[src/rtl/mc_control_fsm_if.sv]
// Control bundle between the multi-cycle MIPS control FSM and its 8-bit datapath.
// The FSM side uses the master modport; the datapath side uses the slave modport.
interface mc_control_fsm_if;
  logic [5:0] opcode;
  logic [5:0] funct;
  logic       zero;
  logic       pc_en;
  logic [1:0] pc_src;
  logic       ior_d;
  logic       mem_write;
  logic       ir_write;
  logic       reg_write;
  logic       reg_dst;
  logic       mem_to_reg;
  logic       alu_src_a;
  logic [1:0] alu_src_b;
  logic [3:0] alu_op;
  logic       instr_done;
  logic       illegal;
  logic [3:0] state;

  modport master (
    input  opcode, funct, zero,
    output pc_en, pc_src, ior_d, mem_write, ir_write, reg_write, reg_dst,
           mem_to_reg, alu_src_a, alu_src_b, alu_op, instr_done, illegal, state
  );

  modport slave (
    output opcode, funct, zero,
    input  pc_en, pc_src, ior_d, mem_write, ir_write, reg_write, reg_dst,
           mem_to_reg, alu_src_a, alu_src_b, alu_op, instr_done, illegal, state
  );
endinterface

[src/rtl/mc_control_fsm.sv]
// Multi-cycle MIPS control unit: sequences fetch/decode/execute/memory/writeback
// and drives the 8-bit datapath mux selects, write enables and ALU op code.
module mc_control_fsm (
  input  logic             clock,
  input  logic             reset,
  mc_control_fsm_if.master ctrl
);

  typedef enum logic [3:0] {
    FETCH    = 4'd0,
    DECODE   = 4'd1,
    MEMADR   = 4'd2,
    MEMRD    = 4'd3,
    MEMWB    = 4'd4,
    MEMWR    = 4'd5,
    RTYPE_EX = 4'd6,
    RTYPE_WB = 4'd7,
    BEQ      = 4'd8,
    ADDI_EX  = 4'd9,
    ADDI_WB  = 4'd10,
    JUMP     = 4'd11
  } state_t;

  localparam logic [5:0] OP_RTYPE = 6'h00;
  localparam logic [5:0] OP_LW    = 6'h23;
  localparam logic [5:0] OP_SW    = 6'h2B;
  localparam logic [5:0] OP_BEQ   = 6'h04;
  localparam logic [5:0] OP_ADDI  = 6'h08;
  localparam logic [5:0] OP_J     = 6'h02;

  localparam logic [5:0] FN_ADD = 6'h20;
  localparam logic [5:0] FN_SUB = 6'h22;
  localparam logic [5:0] FN_AND = 6'h24;
  localparam logic [5:0] FN_OR  = 6'h25;
  localparam logic [5:0] FN_NOR = 6'h27;
  localparam logic [5:0] FN_SLT = 6'h2A;

  localparam logic [3:0] ALU_AND = 4'd0;
  localparam logic [3:0] ALU_OR  = 4'd1;
  localparam logic [3:0] ALU_ADD = 4'd2;
  localparam logic [3:0] ALU_SUB = 4'd6;
  localparam logic [3:0] ALU_SLT = 4'd7;
  localparam logic [3:0] ALU_NOR = 4'd12;

  state_t state_q, state_d;
  logic   is_load_q, is_load_d;

  logic       funct_legal;
  logic [3:0] rtype_alu_op;

  logic       pc_en_c;
  logic [1:0] pc_src_c;
  logic       ior_d_c;
  logic       mem_write_c;
  logic       ir_write_c;
  logic       reg_write_c;
  logic       reg_dst_c;
  logic       mem_to_reg_c;
  logic       alu_src_a_c;
  logic [1:0] alu_src_b_c;
  logic [3:0] alu_op_c;
  logic       instr_done_c;
  logic       illegal_c;

  // lw/sw choice is captured in DECODE so opcode is never looked at in MEMADR.
  always_ff @(posedge clock) begin
    if (reset) begin
      state_q   <= FETCH;
      is_load_q <= 1'b0;
    end else begin
      state_q   <= state_d;
      is_load_q <= is_load_d;
    end
  end

  always_comb begin
    funct_legal  = 1'b1;
    rtype_alu_op = 4'd0;
    case (ctrl.funct)
      FN_ADD:  rtype_alu_op = ALU_ADD;
      FN_SUB:  rtype_alu_op = ALU_SUB;
      FN_AND:  rtype_alu_op = ALU_AND;
      FN_OR:   rtype_alu_op = ALU_OR;
      FN_NOR:  rtype_alu_op = ALU_NOR;
      FN_SLT:  rtype_alu_op = ALU_SLT;
      default: funct_legal  = 1'b0;
    endcase
  end

  always_comb begin
    state_d      = FETCH;
    is_load_d    = is_load_q;
    pc_en_c      = 1'b0;
    pc_src_c     = 2'b00;
    ior_d_c      = 1'b0;
    mem_write_c  = 1'b0;
    ir_write_c   = 1'b0;
    reg_write_c  = 1'b0;
    reg_dst_c    = 1'b0;
    mem_to_reg_c = 1'b0;
    alu_src_a_c  = 1'b0;
    alu_src_b_c  = 2'b00;
    alu_op_c     = 4'd0;
    instr_done_c = 1'b0;
    illegal_c    = 1'b0;

    case (state_q)
      FETCH: begin
        ir_write_c  = 1'b1;
        alu_src_b_c = 2'b01;
        alu_op_c    = ALU_ADD;
        pc_src_c    = 2'b00;
        pc_en_c     = 1'b1;
        state_d     = DECODE;
      end
      DECODE: begin
        alu_src_b_c = 2'b11;
        alu_op_c    = ALU_ADD;
        case (ctrl.opcode)
          OP_LW: begin
            state_d   = MEMADR;
            is_load_d = 1'b1;
          end
          OP_SW: begin
            state_d   = MEMADR;
            is_load_d = 1'b0;
          end
          OP_RTYPE: begin
            if (funct_legal) state_d   = RTYPE_EX;
            else             illegal_c = 1'b1;
          end
          OP_BEQ:  state_d   = BEQ;
          OP_ADDI: state_d   = ADDI_EX;
          OP_J:    state_d   = JUMP;
          default: illegal_c = 1'b1;
        endcase
      end
      MEMADR: begin
        alu_src_a_c = 1'b1;
        alu_src_b_c = 2'b10;
        alu_op_c    = ALU_ADD;
        state_d     = is_load_q ? MEMRD : MEMWR;
      end
      MEMRD: begin
        ior_d_c = 1'b1;
        state_d = MEMWB;
      end
      MEMWB: begin
        reg_write_c  = 1'b1;
        mem_to_reg_c = 1'b1;
        instr_done_c = 1'b1;
      end
      MEMWR: begin
        ior_d_c      = 1'b1;
        mem_write_c  = 1'b1;
        instr_done_c = 1'b1;
      end
      RTYPE_EX: begin
        alu_src_a_c = 1'b1;
        alu_op_c    = rtype_alu_op;
        state_d     = RTYPE_WB;
      end
      RTYPE_WB: begin
        reg_write_c  = 1'b1;
        reg_dst_c    = 1'b1;
        instr_done_c = 1'b1;
      end
      BEQ: begin
        alu_src_a_c  = 1'b1;
        alu_op_c     = ALU_SUB;
        pc_src_c     = 2'b01;
        pc_en_c      = ctrl.zero;
        instr_done_c = 1'b1;
      end
      ADDI_EX: begin
        alu_src_a_c = 1'b1;
        alu_src_b_c = 2'b10;
        alu_op_c    = ALU_ADD;
        state_d     = ADDI_WB;
      end
      ADDI_WB: begin
        reg_write_c  = 1'b1;
        instr_done_c = 1'b1;
      end
      JUMP: begin
        pc_src_c     = 2'b10;
        pc_en_c      = 1'b1;
        instr_done_c = 1'b1;
      end
      default: state_d = FETCH;
    endcase
  end

  // Reset blanks every output immediately, before the synchronous edge lands.
  assign ctrl.pc_en      = reset ? 1'b0  : pc_en_c;
  assign ctrl.pc_src     = reset ? 2'b00 : pc_src_c;
  assign ctrl.ior_d      = reset ? 1'b0  : ior_d_c;
  assign ctrl.mem_write  = reset ? 1'b0  : mem_write_c;
  assign ctrl.ir_write   = reset ? 1'b0  : ir_write_c;
  assign ctrl.reg_write  = reset ? 1'b0  : reg_write_c;
  assign ctrl.reg_dst    = reset ? 1'b0  : reg_dst_c;
  assign ctrl.mem_to_reg = reset ? 1'b0  : mem_to_reg_c;
  assign ctrl.alu_src_a  = reset ? 1'b0  : alu_src_a_c;
  assign ctrl.alu_src_b  = reset ? 2'b00 : alu_src_b_c;
  assign ctrl.alu_op     = reset ? 4'd0  : alu_op_c;
  assign ctrl.instr_done = reset ? 1'b0  : instr_done_c;
  assign ctrl.illegal    = reset ? 1'b0  : illegal_c;
  assign ctrl.state      = reset ? 4'd0  : state_q;

endmodule
[src/flat_wrapper.sv]
// flat-port wrapper written by rule: the top's interface ports become plain ports
module mc_control_fsm_flat 
  (clock, reset, ctrl_opcode, ctrl_funct, ctrl_zero, ctrl_pc_en, ctrl_pc_src, ctrl_ior_d, ctrl_mem_write, ctrl_ir_write, ctrl_reg_write, ctrl_reg_dst, ctrl_mem_to_reg, ctrl_alu_src_a, ctrl_alu_src_b, ctrl_alu_op, ctrl_instr_done, ctrl_illegal, ctrl_state);
  mc_control_fsm_if ctrl_i ();
  input  logic clock;
  input  logic reset;
  input wire logic [$bits(ctrl_i.opcode)-1:0] ctrl_opcode;
  input wire logic [$bits(ctrl_i.funct)-1:0] ctrl_funct;
  input wire logic [$bits(ctrl_i.zero)-1:0] ctrl_zero;
  output wire logic [$bits(ctrl_i.pc_en)-1:0] ctrl_pc_en;
  output wire logic [$bits(ctrl_i.pc_src)-1:0] ctrl_pc_src;
  output wire logic [$bits(ctrl_i.ior_d)-1:0] ctrl_ior_d;
  output wire logic [$bits(ctrl_i.mem_write)-1:0] ctrl_mem_write;
  output wire logic [$bits(ctrl_i.ir_write)-1:0] ctrl_ir_write;
  output wire logic [$bits(ctrl_i.reg_write)-1:0] ctrl_reg_write;
  output wire logic [$bits(ctrl_i.reg_dst)-1:0] ctrl_reg_dst;
  output wire logic [$bits(ctrl_i.mem_to_reg)-1:0] ctrl_mem_to_reg;
  output wire logic [$bits(ctrl_i.alu_src_a)-1:0] ctrl_alu_src_a;
  output wire logic [$bits(ctrl_i.alu_src_b)-1:0] ctrl_alu_src_b;
  output wire logic [$bits(ctrl_i.alu_op)-1:0] ctrl_alu_op;
  output wire logic [$bits(ctrl_i.instr_done)-1:0] ctrl_instr_done;
  output wire logic [$bits(ctrl_i.illegal)-1:0] ctrl_illegal;
  output wire logic [$bits(ctrl_i.state)-1:0] ctrl_state;
  assign ctrl_i.opcode = ctrl_opcode;
  assign ctrl_i.funct = ctrl_funct;
  assign ctrl_i.zero = ctrl_zero;
  assign ctrl_pc_en = ctrl_i.pc_en;
  assign ctrl_pc_src = ctrl_i.pc_src;
  assign ctrl_ior_d = ctrl_i.ior_d;
  assign ctrl_mem_write = ctrl_i.mem_write;
  assign ctrl_ir_write = ctrl_i.ir_write;
  assign ctrl_reg_write = ctrl_i.reg_write;
  assign ctrl_reg_dst = ctrl_i.reg_dst;
  assign ctrl_mem_to_reg = ctrl_i.mem_to_reg;
  assign ctrl_alu_src_a = ctrl_i.alu_src_a;
  assign ctrl_alu_src_b = ctrl_i.alu_src_b;
  assign ctrl_alu_op = ctrl_i.alu_op;
  assign ctrl_instr_done = ctrl_i.instr_done;
  assign ctrl_illegal = ctrl_i.illegal;
  assign ctrl_state = ctrl_i.state;
  mc_control_fsm u_core (.clock(clock), .reset(reset), .ctrl(ctrl_i));
endmodule
[config.mk]
export PLATFORM = asap7
export DESIGN_NAME = mc_control_fsm_flat
export DESIGN_NICKNAME = d
export VERILOG_FILES = /design/src/rtl/mc_control_fsm_if.sv /design/src/rtl/mc_control_fsm.sv /design/src/flat_wrapper.sv
export SDC_FILE = /design/constraint.sdc
export NUM_CORES = 1
export LEC_CHECK = 0
export ABC_AREA = 1
export ABC_CLOCK_PERIOD_IN_PS = 240
export BUFFER_PORTS_ARGS = -buffer_cell BUFx3_ASAP7_75t_R
export CORE_MARGIN = 1.5
export CORE_UTILIZATION = 50
export CORNER = BC
export DETAILED_ROUTE_END_ITERATION = 16
export GPL_TIMING_DRIVEN = 0
export PLACE_DENSITY = 0.82
export SYNTH_ARGS = -nofsm -noshare
export SYNTH_HDL_FRONTEND = slang
export SYNTH_SLANG_ARGS = --single-unit
[constraint.sdc]
# times in ps, capacitances in fF
create_clock -name clock -period 240 [get_ports clock]
set_clock_uncertainty 10 [all_clocks]
set_input_delay 48 -clock clock [delete_from_list [all_inputs] [get_ports clock]]
set_output_delay 48 -clock clock [all_outputs]
set_load 5 [all_outputs]
==> flow_summary.ini, run 1 <==
[power_and_ir_drop]
p_per_area_nw_per_um2 = 6560
leakage_nw = 16.2
worst_ir_drop_vdd_v = 0.00437
finalPower_uw = 130

[final_layout]
multi_input_area_um2 = 10.0
register_area_um2 = 1.47
syn2layout_area_growth_pct = 51.6
fillCellCount = 134
final_common_cell = BUFx3
final_cell_mix = BUFx3 (50), AND3x1 (17), INVx1 (15), NOR2x1 (15), AOI21x1 (11)
fin_nets = 197
drive_gt1_share_pct = 53.0
post-route-util_pct = 80.4
post-route-cell-area_um2 = 19.8
diodes = 0

[critical_path]
cpMostUsedCell = NOR2x2
crit_chain = BUFx6f -> INVx5 -> NOR2x2 -> AND3x4 -> INVx4 -> NOR2x2 -> AO221x1 -> BUFx3
path_max_fanout = 5
cpMaxStageDelayCell = DFFHQNx1
rr_startpoint = u_core.state_q[2]$_SDFF_PP0_
slowest_delay_ps = 38
start_kind = flip-flop
critPathBufInv = 4
end_kind = output port
timing_worst_setup_path_type = reg -> out
required_ps = 182
r2r-end = u_core.is_load_q$_SDFFE_PP0P_
cp.arrival_ps = 185
reg2reg_depth = 9
r2r_slack_ps = 46
crit_family = buffers and inverters

[place]
pre_cts_ws_ps = 8.90
gp_congestion = 0.475
place_hpwl_um = 245
port_buffers = 35
placed_cell_area_um2 = 17.2

[logic_synthesis]
synth_cell_types = 25
ys.flop_type = DFFHQNx1
synthCells = 123
yosysWarnings = 1
synth_nets = 138
synth.cell_area_um2 = 13.1
synthArstFlopShare_pct = 0
synth-seq-cells = 5
ys_seq_area_share_pct = 11.1
avgSynthCellArea_um2 = 0.106

[timing]
max_freq_ghz = 4.12
period_share_pct = 101
rsz0062_at_grt = yes
slew_headroom_pct = 86.0
final_max_slew_viol_count = 0
fin_crit_ps = 243
setup_violations = 3
setup_slack_ps = -2.84
hold_viol_final = 0
max_slew.worst_pin.slew_ps = 44.7
tns_ps = -5.46

[route]
via_count = 1235
drc_errors = 0
wl_per_cell_um = 1.53
drt_wl_total_um = 331
drt_iter0_drc = 8
ant_nets = 0
post_drt_via_cell_ratio = 5.69
first_pass_iters = 2

[floorplanning]
coreArea_um2 = 24.7
dieArea_um2 = 65.9
fp.dieW_um = 8.12
pin_count = 37
initial_core_util_pct = 53.1
fp-row-count = 18
fp.dieH_um = 8.12

[clocking]
htree_num_levels = 1
numCtsBuffers = 3
clkSinkCount = 5
clkLatencyLatePin_ps = 27
clock-root-buffer = BUFx2
clk_pin_slew_worst_paths_ps = 10
cts_buffer_depth = 2
cts_tree = built

[global_route]
grt_max_degree = 11
grt-ovfl-total = 0
grt_usage_pct = 5.73
grt_pass1_wl_um = 506
grt_pass1_vias = 1163

[min_path]
hp-class = in -> reg
hold_end = u_core.is_load_q$_SDFFE_PP0P_
min_path_cells = 3
min-delay-start = reset

[run_status]
status = finished, violations left
violations = setup timing

[run]
drv_cap = 0
[power breakdown]
group          switching [mW]  leakage (nW)  internal, mW  total [mW]
registers            0.000586         0.862        0.0326      0.0332
logic                  0.0319          15.1        0.0290      0.0609
clock network          0.0141         0.174        0.0219      0.0360
[worst min-delay path, delay by kind of cell]
kind | cells | cell delay [ps]
buf+inv | 1 | 12
compound gates | 2 | 17
[how the worst max path moves through the flow]
| stage | start | to | slack [ps] | depth (start not counted) |
|---|---|---|---|---|
| 2_1_floorplan | reset | ctrl_reg_write | 22 | 5 |
| 3_3_place_gp | ctrl_funct[5] | ctrl_illegal | 11 | 9 |
| 3_5_place_dp | ctrl_funct[5] | ctrl_illegal | 9 | 9 |
| 4_1_cts | u_core.state_q[2]$_SDFF_PP0_ | ctrl_alu_op[1] | 0.03 | 10 |
| 5_1_grt | u_core.state_q[2]$_SDFF_PP0_ | ctrl_alu_op[1] | -8 | 10 |
| 6_report | u_core.state_q[0]$_SDFF_PP0_ | ctrl_alu_op[2] | -3 | 8 |
[synthesized netlist by cell type (3+ instances only)]
library cell | count | area, um^2
AND2x2 | 6 | 0.525
NOR2x2 | 6 | 0.875
AO21x1 | 6 | 0.525
OAI21x1 | 3 | 0.350
INVx1 | 16 | 0.700
NAND2x1 | 7 | 0.612
NOR2x1 | 15 | 1.31
AOI21x1 | 11 | 1.28
AND3x1 | 18 | 1.57
BUFx6f | 6 | 0.875
OA21x2 | 5 | 0.510
DFFHQNx1 | 5 | 1.46
[through the flow]
stage,cells,hold slack [ps]
2_1_floorplan,123,37.1
3_3_place_gp,194,39.0
3_5_place_dp,194,39.5
4_1_cts,207,30.0
5_1_grt,217,30.8
6_report,217,30.9
[cell families (layout without fill, tap and decap cells)]
| logic type | count (synthesis) | in the layout | share of synthesized area [%] |
|---|---|---|---|
| AND/OR/NAND/NOR | 62 | 62 | 49.2 |
| buffers and inverters | 26 | 84 | 14.4 |
| AO/OA/AOI/OAI | 30 | 30 | 25.3 |
| flip-flops | 5 | 5 | 11.1 |
[area by class of cell]
type | count | share of cell area, %
plain buffers | 6 | 4.41
repair buffers | 54 | 25.4
inverters | 20 | 5.36
flip-flops and latches | 5 | 7.42
well taps | 36 | 5.29
multi-input cells | 92 | 50.6
clock buffers | 4 | 1.47
[layer usage]
metal | vias to the layer above | routed length, um | share of wire [%] | GRT usage, %
M1 | 522 | - | - | -
M4 | 16 | 21 | 6.3 | 1.85
M5 | 0 | 10 | 3.0 | 1.94
M6 | 0 | 0 | 0 | 0
M3 | 67 | 173 | 52 | 12.7
M7 | - | 0 | 0 | 0
M2 | 630 | 125 | 38 | 11.1
[registers in the layout, summed over array words and instances, names as in the netlist]
| register | flops |
|---|---|
| u_core.is_load_q | 1 |
| u_core.state_q | 4 |
[repair_timing]
action / 4_1_cts / 5_1_grt
pin swaps: 4 / 3
resized for setup: 9 / 7
endpoints found under the setup margin: 4 / 7
hold buffers: 0 / 0
setup buffers: 9 / 10
endpoints found under the hold margin: 0 / 0
Power figures use the tool's default switching activity.
==> run 2, diff against run 1 <==
CORE_UTILIZATION = 51   (was 50)
PLACE_DENSITY = 0.84   (was 0.82)
==> run 2 against run 1 <==
Compared with the run above: the flow still finishes with violations (setup timing); final area decreased by 3.1%; clock power about the same; sequential power about the same; clock-buffer cell count unchanged; via count decreased by 1.1%; combinational power decreased by 7.2%; final cell count decreased by 2.8%; critical path type unchanged; hold slack improved by 0.34 ps; fmax increased by 0.79%; critical path depth increased by 2; critical endpoint is now ctrl_alu_op[1]; utilization decreased by 1.6 points.
==> flow_summary.ini, run 2 (synthesized netlist as in run 1, its figures left out) <==
[global_route]
grt_pass1_wl_um = 504
grt_pass1_vias = 1169
grt-ovfl-total = 0
grt_usage_pct = 5.70
grt_max_degree = 11

[route]
wl_m2_um = 114
wl_per_cell_um = 1.54
post_drt_via_cell_ratio = 5.79
drt_wl_total_um = 324
route.m3.wl_um = 171
ant_nets = 0
first_pass_iters = 2
drc_errors = 0
wl_m4_um = 25
drt_iter0_drc = 1
via_count = 1222

[clocking]
numCtsBuffers = 3
cts_hold_buffers = 0
cts_buffer_depth = 2
clkSinkCount = 5
htree_num_levels = 1
clk_pin_slew_worst_paths_ps = 10
cts_tree = built
clkLatencyLatePin_ps = 27
clock-root-buffer = BUFx2

[final_layout]
top_register = u_core.state_q
reg_top3 = u_core.state_q: 4 flops, u_core.is_load_q: 1 flops
final_common_cell = BUFx3
post-route-util_pct = 78.8
post-route-cell-area_um2 = 19.2
fin_nets = 191
syn2layout_area_growth_pct = 46.9
largest_reg_flops = 4
drive_gt1_share_pct = 50.9
final_cell_mix = BUFx3 (45), AND3x1 (17), INVx1 (15), NOR2x1 (15), AOI21x1 (11)
diodes = 0

[min_path]
hp-class = in -> reg
min-delay-start = reset
hold_end = u_core.is_load_q$_SDFFE_PP0P_
min_path_cells = 3

[run_status]
violations = setup timing
status = finished, violations left

[power_and_ir_drop]
worst_ir_drop_vdd_v = 0.00435
p_per_area_nw_per_um2 = 6540
leakage_nw = 15.5

[place]
port_buffers = 35
placed_cell_area_um2 = 17.2
gp_congestion = 0.483
place_hpwl_um = 252

[floorplanning]
fp.dieH_um = 8.07
dieArea_um2 = 65.1
coreArea_um2 = 24.4
fp-row-count = 18
pin_count = 37
initial_core_util_pct = 53.6
fp.dieW_um = 8.07

[timing]
setup_slack_ps = -0.934
final_max_slew_viol_count = 0
hold_viol_final = 0
slew_headroom_pct = 85.7
setup_violations = 1
rsz0062_at_grt = yes
period_share_pct = 100
max_slew.worst_pin.slew_ps = 45.9
fin_crit_ps = 241
max_freq_ghz = 4.15

[critical_path]
cp.arrival_ps = 183
r2r-end = u_core.is_load_q$_SDFFE_PP0P_
rr_startpoint = u_core.state_q[2]$_SDFF_PP0_
end_kind = output port
r2r_slack_ps = 44
required_ps = 182
timing_worst_setup_path_type = reg -> out
path_max_fanout = 4
reg2reg_depth = 9
start_kind = flip-flop

[run]
drv_cap = 0
==> run 2: cell types whose count changed in the layout (fill, tap and decap cells not counted) <==
cell	delta
BUFx3	-5
INVx3	-2
INVx4	+2
BUFx6f	-1
NAND2x2	-1
NAND2x1	+1
==> run 2: metal layers <==
layer  vias to the layer above  global-route usage, %  part of all wire (%)
M1                         510                      -                     -
M5                           0                   1.64                   4.0
M6                           0                      0                     0
M4                          16                   2.05                   7.7
M7                           -                      0                     0
M2                         620                   11.0                    35
M3                          76                   12.7                    53
==> run 2: repair_timing <==
item / in CTS / in global routing
endpoints found under the setup margin: 4 / 6
cloned: 0 / 0
pin swaps: 4 / 4
setup buffers: 7 / 6
resized for setup: 5 / 8
==> run 2: worst max-delay path by stage <==
stage / startpoint / end / cells after the start
floorplan: reset / ctrl_reg_write / 5
global placement: ctrl_funct[5] / ctrl_illegal / 9
detailed placement: ctrl_funct[5] / ctrl_illegal / 9
CTS: u_core.state_q[1]$_SDFF_PP0_ / ctrl_alu_op[2] / 6
global route: u_core.state_q[2]$_SDFF_PP0_ / ctrl_alu_op[2] / 8
finish: u_core.state_q[2]$_SDFF_PP0_ / ctrl_alu_op[1] / 10
==> run 2: worst max-delay path, cell delays in order (launching register included) <==
cell and delay (ps):
DFFHQNx1 38, BUFx6f 16, INVx4 6, NOR2x2 9, AND3x4 22, INVx3 6
AND2x4 14, INVx4 6, NOR3x1 9, AOI21x1 10, BUFx3 18
==> run 2: per-stage QoR <==
stage / hold WS, ps / power, mW / setup WS (ps) / instances / setup TNS, ps
floorplan: 37.1 / 0.0705 / 22.0 / 123 / 0
global placement: 39.0 / 0.0865 / 11.0 / 194 / 0
detailed placement: 39.2 / 0.0871 / 9.06 / 194 / 0
CTS: 31.7 / 0.124 / 0.317 / 205 / 0
global route: 29.8 / 0.131 / -6.22 / 211 / -20.5
finish: 31.3 / 0.126 / -0.934 / 211 / -0.934
==> run 2: where the power goes <==
part	internal, mW	leakage [nW]	total, mW	switching [mW]
clock	0.0219	0.174	0.0361	0.0142
combinational	0.0255	14.5	0.0565	0.0310
sequential	0.0327	0.862	0.0332	0.000546
total	0.0800	15.5	0.126	0.0458
==> run 2: area by class of cell <==
| type | count | area [um^2] |
|---|---|---|
| Buffer | 6 | 0.875 |
| Timing Repair Buffer | 48 | 4.46 |
| Sequential cell | 5 | 1.47 |
| Inverter | 20 | 1.09 |
| Fill cell | 124 | 5.18 |
| Tap cell | 36 | 1.05 |
| Clock buffer | 4 | 0.292 |
| Multi-Input combinational cell | 92 | 9.99 |
==> run 3, diff against run 2 <==
SKIP_LAST_GASP = 1   (was default)
==> run 3 against run 2 <==
Compared with the run above: the run still ends with setup timing unresolved; global-route usage fell by 0.18 points; largest cell class unchanged; combinational power rose by 2%; routed wire length rose by 4.6%; hold slack improved by 0.14 ps; clock power fell by 1%.
==> flow_summary.ini, run 3 (synthesized netlist as in run 1, its figures left out) <==
[timing]
fin_crit_ps = 242
max_slew.worst_pin.slew_ps = 45.5
slew_headroom_pct = 85.8
period_share_pct = 101
hold_viol_final = 0
max_freq_ghz = 4.14
setup_slack_ps = -1.64
rsz0062_at_grt = yes
whs_ps = 31.4
final_max_slew_viol_count = 0
setup_violations = 1

[clocking]
htree_num_levels = 1
clkSinkCount = 5
cts_tree = built
clock-root-buffer = BUFx2
clk_pin_slew_worst_paths_ps = 10
numCtsBuffers = 3
cts_hold_buffers = 0
clkLatencyLatePin_ps = 27
cts_buffer_depth = 2

[route]
via_count = 1251
ant_nets = 0
post_drt_via_cell_ratio = 5.82
first_pass_iters = 2
drt_iter0_drc = 5
drt_wl_total_um = 339
drc_errors = 0
wl_per_cell_um = 1.58

[critical_path]
path_max_fanout = 6
cp.arrival_ps = 184
cpMostUsedCell = NOR2x2
end_kind = output port
cpMaxStageDelayCell = DFFHQNx1
critPathBufInv = 4
timing_worst_setup_path_type = reg -> out
required_ps = 182
start_kind = flip-flop
crit_family = buffers and inverters
crit_chain = BUFx6f -> BUFx12f -> NOR2x2 -> AND3x4 -> INVx4 -> NOR2x2 -> AO221x1 -> BUFx3
slowest_delay_ps = 38

[run_status]
violations = setup timing
status = finished, violations left

[final_layout]
final_cell_mix = BUFx3 (49), AND3x1 (16), INVx1 (15), NOR2x1 (15), AOI21x1 (11)
reg_top3 = u_core.state_q: 4 flops, u_core.is_load_q: 1 flops
fillCellCount = 114
drive_gt1_share_pct = 52.5
register_area_um2 = 1.47
post-route-cell-area_um2 = 19.7
multi_input_area_um2 = 10.1
fin_nets = 195
largest_reg_flops = 4
final_common_cell = BUFx3
diodes = 0
top_register = u_core.state_q
syn2layout_area_growth_pct = 50.7

[global_route]
grt_pass1_wl_um = 497
grt-ovfl-total = 0
grt_max_degree = 11
grt_usage_pct = 5.51
grt_pass1_vias = 1161

[floorplanning]
fp-row-count = 18
fp.dieW_um = 8.07
pin_count = 37
coreArea_um2 = 24.4
dieArea_um2 = 65.1
fp.dieH_um = 8.07
initial_core_util_pct = 53.6

[power_and_ir_drop]
finalPower_uw = 126
switching_share_pct = 36.1
worst_ir_drop_vdd_v = 0.00430
intPower_uw = 80.7
p_switching_uw = 45.7
clkPwrFrac_pct = 28.1
p_per_area_nw_per_um2 = 6410
power_frac_comb_pct = 45.6
seq_power_share_pct = 26.3
leakage_nw = 16.2

[place]
place_hpwl_um = 252
port_buffers = 35
gp_congestion = 0.483
placed_cell_area_um2 = 17.2

[min_path]
hp-class = in -> reg

[run]
drv_cap = 0
-- run 3: path summary, 6_finish.rpt --
check	from	end	slack, ps	cells past startpoint
min reg2reg	u_core.is_load_q$_SDFFE_PP0P_	u_core.state_q[1]$_SDFF_PP0_	41	3
min	reset	u_core.is_load_q$_SDFFE_PP0P_	31	3
max reg2reg	u_core.state_q[2]$_SDFF_PP0_	u_core.is_load_q$_SDFFE_PP0P_	45	9
max	u_core.state_q[2]$_SDFF_PP0_	ctrl_alu_op[2]	-2	8
-- run 3: repair_timing --
action / CTS / global route
gates resized for setup: 4 / 10
setup buffers: 7 / 10
endpoints found under the setup margin: 4 / 5
pin swaps: 4 / 4
-- run 3: cell type report --
type	count	share of cell area, %
multi-input combinational	92	51.2
timing repair buffer	52	24.5
sequential	5	7.46
inverter	20	5.54
tap	36	5.32
buffer	6	4.43
clock buffer	4	1.48
-- run 3: metrics by stage --
step           cells  setup WS, ps  setup TNS (ps)  util (%)
2_1_floorplan    123          22.0               0         -
3_3_place_gp     194          11.0               0      70.5
3_5_place_dp     194          9.06               0      70.5
4_1_cts          205         -1.23           -1.23      75.4
5_1_grt          215         -6.88           -19.2      80.8
6_report         215         -1.64           -1.64      80.8
-- run 3: per-layer routing --
layer / wire [um] / global-route usage, % / vias to the layer above
M6: 0 / 0 / 0
M2: 119 / 11.0 / 628
M7: 0 / 0 / -
M3: 171 / 12.5 / 88
M1: - / - / 518
M5: 13 / 1.26 / 0
M4: 34 / 1.67 / 17
-- run 3: power by group through the flow --
| stage | Clock, mW | Combinational, mW | Sequential [mW] |
|---|---|---|---|
| final | 0.0356 | 0.0576 | 0.0332 |
| after global routing | 0.0378 | 0.0594 | 0.0332 |
| after global placement | 0 | 0.0525 | 0.0340 |
| after detailed placement | 0 | 0.0531 | 0.0340 |
| after CTS | 0.0348 | 0.0556 | 0.0332 |
| after floorplan | 0 | 0.0365 | 0.0340 |
-- run 3: worst reg2reg max path, delay by kind of cell, from the launching register on --
family	cells	stage delay [ps]
AND/OR/NAND/NOR	3	53
flip-flops	1	37
buffers and inverters	4	60
AO/OA/AOI/OAI	2	25
